$ cat config.mk
export PLATFORM = ihp-sg13g2
export DESIGN_NAME = piso7_sequencer
export DESIGN_NICKNAME = d
export VERILOG_FILES = /design/src/rtl/piso7_pkg.sv /design/src/rtl/piso7_sequencer_mux.sv /design/src/rtl/piso7_sequencer.sv
export SDC_FILE = /design/constraint.sdc
export NUM_CORES = 1
export LEC_CHECK = 0
export ABC_CLOCK_PERIOD_IN_PS = 820
export CORE_MARGIN = 20
export CORE_UTILIZATION = 30
export DETAILED_ROUTE_END_ITERATION = 10
export DONT_BUFFER_PORTS = 1
export REMOVE_ABC_BUFFERS = 1
export SYNTH_ARGS = -nofsm -noshare
export SYNTH_HDL_FRONTEND = slang
export SYNTH_SLANG_ARGS = --single-unit
$ cat constraint.sdc
create_clock -name clk -period 0.82 [get_ports clk]
set_input_delay 0 -clock clk [delete_from_list [all_inputs] [get_ports clk]]
set_output_delay 0 -clock clk [all_outputs]
set_load 0.005 [all_outputs]
$ cat src/rtl/piso7_pkg.sv
// ============================================================
// Module  : piso7_pkg
// Brief   : Shared types and constants for the 7-bit PISO sequencer.
// Revision: 1.0
// ============================================================
`default_nettype none

package piso7_pkg;

  localparam int WORD_W = 7;
  localparam int SEL_W  = 3;
  localparam logic [SEL_W-1:0] LAST_SEL = 3'd6;

  typedef enum logic [1:0] {
    ST_IDLE  = 2'd0,
    ST_SHIFT = 2'd1,
    ST_GAP   = 2'd2
  } state_t;

endpackage

`default_nettype wire

$ cat src/rtl/piso7_sequencer_mux.sv
// ============================================================
// Module  : MUX7_1
// Brief   : 7:1 bit selector; an out-of-range select yields 0.
// Revision: 1.0
// ============================================================
`default_nettype none

module MUX7_1
  import piso7_pkg::*;
(
  input  logic [0:WORD_W-1] data,
  input  logic [SEL_W-1:0]  sel,
  output logic              y
);

  always_comb begin
    y = 1'b0;
    case (sel)
      3'd0:    y = data[0];
      3'd1:    y = data[1];
      3'd2:    y = data[2];
      3'd3:    y = data[3];
      3'd4:    y = data[4];
      3'd5:    y = data[5];
      3'd6:    y = data[6];
      default: y = 1'b0;
    endcase
  end

endmodule

`default_nettype wire

$ cat src/rtl/piso7_sequencer.sv
// ============================================================
// Module  : piso7_sequencer
// Brief   : Loads a 7-bit word over valid/ready and serialises it
//           bit 0 first through MUX7_1, with first/last framing.
// Revision: 1.0
// ============================================================
`default_nettype none

module piso7_sequencer
  import piso7_pkg::*;
#(
  parameter int unsigned GAP = 0
) (
  input  logic              clk,
  input  logic              rst,
  input  logic [0:WORD_W-1] in_data,
  input  logic              in_valid,
  output logic              in_ready,
  output logic              ser_out,
  output logic              ser_valid,
  input  logic              ser_ready,
  output logic              ser_first,
  output logic              ser_last,
  output logic [SEL_W-1:0]  sel,
  output logic              busy
);

  state_t              r_state;
  logic [SEL_W-1:0]    r_sel;
  logic [0:WORD_W-1]   r_data;
  logic                w_last;
  logic                w_load;
  logic                w_beat;
  logic                w_gap_done;

  assign w_last    = (r_sel == LAST_SEL);
  assign ser_valid = (r_state == ST_SHIFT);
  // Zero-bubble streaming: the final beat of a word doubles as a load slot.
  assign in_ready  = (r_state == ST_IDLE) ||
                     ((GAP == 0) && ser_valid && w_last && ser_ready);
  assign w_load    = in_valid && in_ready;
  assign w_beat    = ser_valid && ser_ready;
  assign ser_first = ser_valid && (r_sel == '0);
  assign ser_last  = ser_valid && w_last;
  assign busy      = (r_state != ST_IDLE);
  assign sel       = r_sel;

  generate
    if (GAP > 0) begin : g_gap
      localparam logic [3:0] c_gap_init = 4'(GAP - 1);
      logic [3:0] r_gap;

      always_ff @(posedge clk) begin
        if (rst) begin
          r_gap <= 4'd0;
        end else if (w_beat && w_last) begin
          r_gap <= c_gap_init;
        end else if ((r_state == ST_GAP) && (r_gap != 4'd0)) begin
          r_gap <= r_gap - 4'd1;
        end
      end

      assign w_gap_done = (r_gap == 4'd0);
    end else begin : g_no_gap
      assign w_gap_done = 1'b1;
    end
  endgenerate

  always_ff @(posedge clk) begin
    if (rst) begin
      r_state <= ST_IDLE;
      r_sel   <= '0;
      r_data  <= '0;
    end else begin
      case (r_state)
        ST_IDLE: begin
          if (w_load) begin
            r_data  <= in_data;
            r_sel   <= '0;
            r_state <= ST_SHIFT;
          end
        end
        ST_SHIFT: begin
          if (w_beat) begin
            if (!w_last) begin
              r_sel <= r_sel + 3'd1;
            end else begin
              r_sel <= '0;
              if (GAP != 0) begin
                r_state <= ST_GAP;
              end else if (w_load) begin
                r_data <= in_data;
              end else begin
                r_state <= ST_IDLE;
              end
            end
          end
        end
        ST_GAP: begin
          if (w_gap_done) begin
            r_state <= ST_IDLE;
          end
        end
        default: r_state <= ST_IDLE;
      endcase
    end
  end

  MUX7_1 u_mux (
    .data (r_data),
    .sel  (r_sel),
    .y    (ser_out)
  );

endmodule

`default_nettype wire
==> impl_metrics.json, run 1 <==
{
  "status": "complete, but fails checks",
  "violations": "negative setup slack",
  "required_ns": 0.82,
  "rows": 18,
  "clk_latency_ns": 0.17,
  "rsz0062_at_grt": "true",
  "n_antenna_cell": 0,
  "synth.cell_area_um2": 1650,
  "finClkSkew_ns": 0.00106,
  "area_growth_pct": 15.7,
  "worstSetupEndpointType": "primary output",
  "ys_ff_latch": 11,
  "max_freq_ghz": 1.22,
  "drt_first_pass_iters": 4,
  "core_region_area_um2": 5030,
  "grt_pass1_vias": 842,
  "vias_per_cell": 6.12,
  "drcViolationCount": 0,
  "antenna_found_initial": 0,
  "grt_pass1_wl_um": 5280,
  "relSlewSlack": 0.884,
  "h-tree-depth": 1,
  "detail_route.iter0.violations": 93,
  "post-route-period-util": 1.00,
  "metal4_length_um": 80,
  "wl_per_cell_um": 24.8,
  "finalSetupTns_ns": -0.00177,
  "cts_buffers": 3,
  "vias": 857,
  "fin_nets": 152,
  "final_layout_size_suffix_gt1_frac": 0.164,
  "fin_ws_ns": -0.00177,
  "start_util": 0.328,
  "gp_congestion": 0.496,
  "crit_arrival_ns": 0.82,
  "synth-seq-area-share": 0.327,
  "worst_pin_slew_ns": 0.291,
  "syn_area_per_cell_um2": 15.3,
  "tritoncts": "built",
  "clkTransAtPathRegs_ns": 0.04,
  "nWellTaps": 0,
  "critPathKind": "flop to primary output",
  "wl_metal3_um": 1610,
  "leakagePower_nw": 205,
  "post-route-util": 0.379,
  "power_density_nw_per_um2": 643,
  "vdd_ir_drop_max_v": 0.00344,
  "synth.distinct_cells": 25,
  "drv_fanout": 0,
  "setup_viol": 1,
  "drt-total-wl_um": 3480,
  "port_buffers": 0,
  "hold_path_class": "input port to flop",
  "critPathLaunchType": "flop",
  "fin_crit_ns": 0.822,
  "finalPower_mw": 1.23,
  "ant_nets": 0,
  "cts_max_path_buffers": 2,
  "clkSinkCount": 11,
  "fp.dieH_um": 114,
  "dp_hpwl_um": 2610,
  "die_x_um": 114,
  "slew_violations": 0,
  "ys_warn_count": 1,
  "drv_cap": 0,
  "metal2_length_um": 1780,
  "syn_inst": 108,
  "crit_fanout": 6,
  "io_pins": 20,
  "grtUsageTotal": 0.0367,
  "grt-ovfl-total": 0,
  "dieArea_um2": 13000,
  "grt_max_degree": 11,
  "finalHoldViolations": 0,
  "cts_root_buf": "buf_4"
}
[repair_timing]
item                                    in CTS  in global routing
resized for setup                           12                  5
hold endpoints to repair                     8                  0
setup buffers                                5                  3
pin swaps                                    3                  2
hold buffers                                 5                  0
endpoints found under the setup margin       8                 13
[final cells by class]
| cell class | instances | area, um2 |
|---|---|---|
| Tie cell | 11 | 79.8 |
| Fill cell | 326 | 3120 |
| Inverter | 6 | 32.7 |
| Clock inverter | 1 | 5.44 |
| Timing Repair Buffer | 29 | 334 |
| Multi-Input combinational cell | 79 | 867 |
| Clock buffer | 3 | 43.5 |
| Sequential cell | 11 | 544 |
[critical path, cell delays in order (launching register included)]
cell      delay (ns)
dfrbpq_2        0.21
buf_8           0.08
mux2_1          0.15
a22oi_1         0.09
o21ai_1         0.12
[sequential cells by signal, indices dropped and copies added, names as in the netlist]
signal / count
sel: 3
r_state: 1
r_data: 7
[through the flow]
step                      hold slack [ns]  cell area (um2)  setup WS, ns  std cells
after CTS                         0.00323             1850       -0.0105        137
final                             0.00769             1910      -0.00177        140
after detailed placement           0.0602             1630       -0.0319        123
after global placement             0.0608             1630        0.0231        123
after global routing               0.0169             1910       -0.0613        140
after floorplan                    0.0527             1500       0.00999        107
[cell families (layout without fill, tap and decap cells)]
family / Yosys count / after routing / synth area share
AO/OA/AOI/OAI: 19 / 19 / 0.129
buffers and inverters: 17 / 39 / 0.153
flip-flops: 11 / 11 / 0.327
multiplexers: 2 / 2 / 0.0341
other: 1 / 11 / 0.00441
AND/OR/NAND/NOR: 58 / 58 / 0.352
[metal layers]
layer | vias to the layer above | track usage | part of all wire
Metal1 | 458 | - | -
Metal3 | 17 | 0.0571 | 0.46
Metal5 | - | 0 | 0
Metal4 | 0 | 0 | 0.023
Metal2 | 382 | 0.0943 | 0.51
[cells in the mapped netlist]
| cell | number | area (um2) |
|---|---|---|
| nand3b_1 | 7 | 88.9 |
| nand4_1 | 15 | 163 |
| buf_16 | 2 | 90.7 |
| nor2b_2 | 1 | 12.7 |
| nor2b_1 | 5 | 45.4 |
| buf_4 | 2 | 29.0 |
| tiehi | 1 | 7.26 |
| mux2_1 | 1 | 18.1 |
| nand2b_1 | 1 | 9.07 |
| nor3_1 | 2 | 18.1 |
| nand2_1 | 3 | 21.8 |
| a21oi_1 | 4 | 36.3 |
| and2_1 | 8 | 72.6 |
| mux4_1 | 1 | 38.1 |
| dfrbpq_1 | 11 | 539 |
| inv_1 | 6 | 32.7 |
| a221oi_1 | 2 | 29.0 |
| buf_8 | 3 | 70.8 |
| buf_1 | 4 | 29.0 |
| a22oi_1 | 2 | 21.7 |
| and2_2 | 1 | 10.9 |
| a21o_1 | 7 | 88.9 |
| nand3_1 | 14 | 127 |
| o21ai_1 | 4 | 36.3 |
| nor4_1 | 1 | 10.9 |
[power by group]
part / internal [mW] / total, mW / switching (mW)
Combinational: 0.0947 / 0.181 / 0.0865
Clock: 0.138 / 0.256 / 0.117
Sequential: 0.768 / 0.788 / 0.0202
[placed cells by master, fill, tap and decap left out, types with 2 or more instances in the layout]
master         synthesis  layout
o21ai_1                4       4
buf_8                  3       3
a21o_1                 7       7
a21oi_1                4       4
buf_2                  0       8
buf_4                  2       5
and2_1                 8       8
dfrbpq_2               0       3
inv_1                  6       7
a22oi_1                2       2
dlygate4sd3_1          0       5
tiehi                  1      11
nand3_1               14      14
nand4_1               15      15
nand2_1                3       3
nor2b_1                5       5
a221oi_1               2       2
dfrbpq_1              11       8
nand3b_1               7       7
buf_1                  4      11
[worst paths after layout]
path	startpoint	end	slack, ns	cells after the start
max reg2reg	sel[0]	sel[0]	-0.002	5
min	in_data[1]	r_data[1]	0.008	2
max	sel[0]	ser_out	-0.002	4
min reg2reg	r_data[0]	r_data[0]	0.38	2
(Power assumes the default switching activity.)
==> run 2: changes to the inputs <==
--- a/config.mk
+++ b/config.mk
@@ -5,6 +5,7 @@
 export SDC_FILE = /design/constraint.sdc
 export NUM_CORES = 1
 export LEC_CHECK = 0
+export ABC_AREA = 1
 export ABC_CLOCK_PERIOD_IN_PS = 820
 export CORE_MARGIN = 20
 export CORE_UTILIZATION = 30
==> run 2 against run 1 <==
The run still ends with negative setup slack unresolved. First-iteration DRC count down 17%. Critical path depth up 1. Sequential share of layout area rose by 3.7 points. Clock skew increased by 0.0046 ns. Global-route usage is 0.34 points higher. Non-clock buffer count decreased by 7. Critical endpoint is now in_ready. Largest power group unchanged.
==> impl_metrics.json, run 2 <==
{
  "status": "complete, but fails checks",
  "violations": "negative setup slack",
  "cp.depth": 5,
  "regMostFlops": "r_data",
  "drt-total-wl_um": 3100,
  "io_pins": 20,
  "grt_pass1_wl_um": 4790,
  "slowest_delay_ns": 0.24,
  "fin_nets": 140,
  "layout_common_cells": "inv_1 (17), nand2_1 (11), tiehi (11), buf_2 (10), nand3_1 (9)",
  "synth.distinct_cells": 21,
  "finalSetupTns_ns": -0.768,
  "yosys-top-cells-count": "inv_1 (18), nand2_1 (12), dfrbpq_1 (11), nand3_1 (9)",
  "wl_metal3_um": 1140,
  "vias_per_cell": 5.63,
  "synth-seq-area-share": 0.397,
  "regToRegStartpoint": "sel[0]",
  "synth_top_area_frac": 0.397,
  "n_antenna_cell": 0,
  "port_buffers": 0,
  "min_from": "in_valid",
  "finClkSkew_ns": 0.00569,
  "final_cells": 128,
  "cts_root_buf": "buf_2",
  "grt_pass1_vias": 703,
  "synthTopCellsByArea": "dfrbpq_1 (40%), inv_1 (7.2%), nor2b_2 (6.5%)",
  "syn_inst": 97,
  "core_region_area_um2": 4290,
  "r2r_slack_ns": -0.08,
  "synth_flop_cell": "dfrbpq_1",
  "tritoncts": "built",
  "rows": 17,
  "relSlewSlack": 0.917,
  "dp_hpwl_um": 2210,
  "fin_crit_ns": 0.936,
  "dieArea_um2": 11500,
  "vdd_ir_drop_max_v": 0.00695,
  "die_x_um": 107,
  "max_freq_ghz": 1.07,
  "clkSinkCount": 11,
  "hold_depth": 3,
  "drcViolationCount": 0,
  "crit_fanout": 3,
  "gp_congestion": 0.495,
  "leakagePower_nw": 170,
  "grtUsageTotal": 0.0401,
  "wl_per_cell_um": 24.2,
  "final.fill_count": 282,
  "reg2reg_to": "r_state[0]",
  "hold_path_class": "input port to flop",
  "nWellTaps": 0,
  "dp_slack_ns": -0.0401,
  "critical_path.cell_chain": "inv_8, nand3_1, buf_2, o21ai_1, buf_2",
  "start_util": 0.317,
  "metal4_length_um": 134,
  "whs_ns": 0.0199,
  "largest_reg_flops": 7,
  "setup_viol": 13,
  "cp_common_cell": "buf_2",
  "h-tree-depth": 1,
  "ys_warn_count": 1,
  "min_to": "r_data[2]",
  "final_common_cell": "inv_1",
  "synth.cell_area_um2": 1360,
  "crit_buf_inv": 3,
  "fp.dieH_um": 107,
  "fin_ws_ns": -0.116,
  "postPlaceCellArea_um2": 1460,
  "grt-ovfl-total": 0,
  "placed_cells": 116,
  "finalHoldViolations": 0,
  "drv_cap": 0,
  "antenna_found_initial": 0,
  "slowest_stage": "dfrbpq_2",
  "finalPower_mw": 1.17,
  "crit_arrival_ns": 0.94,
  "final_layout_size_suffix_gt1_frac": 0.336,
  "vias": 721,
  "post-route-cell-area_um2": 1690,
  "reg2reg_depth": 6,
  "cts_buffers": 3,
  "drt_first_pass_iters": 4,
  "post-route-period-util": 1.14,
  "synth.largest_area_cell": "dfrbpq_1",
  "regArea_um2": 544,
  "ant_nets": 0,
  "rsz0062_at_grt": "true",
  "yosysMostFrequentCell": "inv_1",
  "detail_route.iter0.violations": 77,
  "area_growth_pct": 24.2,
  "drv_fanout": 0,
  "required_ns": 0.82,
  "clkTransAtPathRegs_ns": 0.07,
  "syn_area_per_cell_um2": 14.0,
  "critPathLaunchType": "flop",
  "top_layer": "Metal4",
  "worstSetupEndpointType": "primary output",
  "critPathKind": "flop to primary output",
  "metal2_length_um": 1830,
  "critPathTopFamily": "buffers and inverters",
  "worst_pin_slew_ns": 0.208,
  "slew_violations": 0,
  "multi_input_area_um2": 635,
  "post-route-util": 0.394,
  "cts_max_path_buffers": 2,
  "power_density_nw_per_um2": 692,
  "grt_max_degree": 11,
  "ys_ff_latch": 11,
  "crit_path_start": "sel[0]",
  "clk_latency_ns": 0.17
}
-- run 2: cell types whose count changed in the layout (fill, tap and decap cells not counted), sizes merged, moves of 4 or more --
cell and delta:
and2 -9, nor2 +4, buf -5, nand2 +14, inv +13, nand4 -8
nand3b -7, a21o -7, nand3 -5
-- run 2: worst register-to-register path: stages, from the launching register on --
cell      delay, ns
dfrbpq_2       0.24
inv_8          0.03
nand3_1        0.11
buf_2          0.12
o21ai_1        0.14
buf_2          0.12
a21oi_2        0.05
-- run 2: routing by layer --
layer / global-route usage / vias to the layer above
Metal1: - / 367
Metal2: 0.120 / 325
Metal3: 0.0498 / 29
Metal4: 0 / 0
Metal5: 0 / -
-- run 2: report_power, final --
group / switching, mW / internal [mW] / total (mW)
logic: 0.0970 / 0.0995 / 0.197
clock network: 0.120 / 0.0770 / 0.197
registers: 0.0132 / 0.761 / 0.774
-- run 2: timing repair --
action | CTS | global route
hold buffers | 3 | 0
resized for setup | 19 | 6
endpoints found under the setup margin | 13 | 15
pin swaps | 5 | 2
setup buffers | 3 | 2
endpoints found under the hold margin | 4 | 0
-- run 2: worst max path at each step --
stage | to | slack, ns
2_1_floorplan | r_data[0] | -0.30
3_3_place_gp | sel[2] | -0.02
3_5_place_dp | sel[2] | -0.04
4_1_cts | in_ready | -0.06
5_1_grt | in_ready | -0.20
6_report | in_ready | -0.12
-- run 2: kinds of logic (layout without fill, tap and decap cells) --
logic type             after synthesis  after routing  synth area share
buffers and inverters               24             45             0.159
other                                1             11           0.00534
XOR/XNOR                             1              1            0.0107
flip-flops                          11             11             0.397
AO/OA/AOI/OAI                       10             10            0.0668
AND/OR/NAND/NOR                     50             50             0.362
-- run 2: area by class of cell --
class                   count  share of cell area
clock buffers               3              0.0161
inverters                  19              0.0731
multi-input cells          61               0.376
clock inverters             1             0.00323
tie cells                  11              0.0473
repair buffers             22               0.161
flip-flops and latches     11               0.323
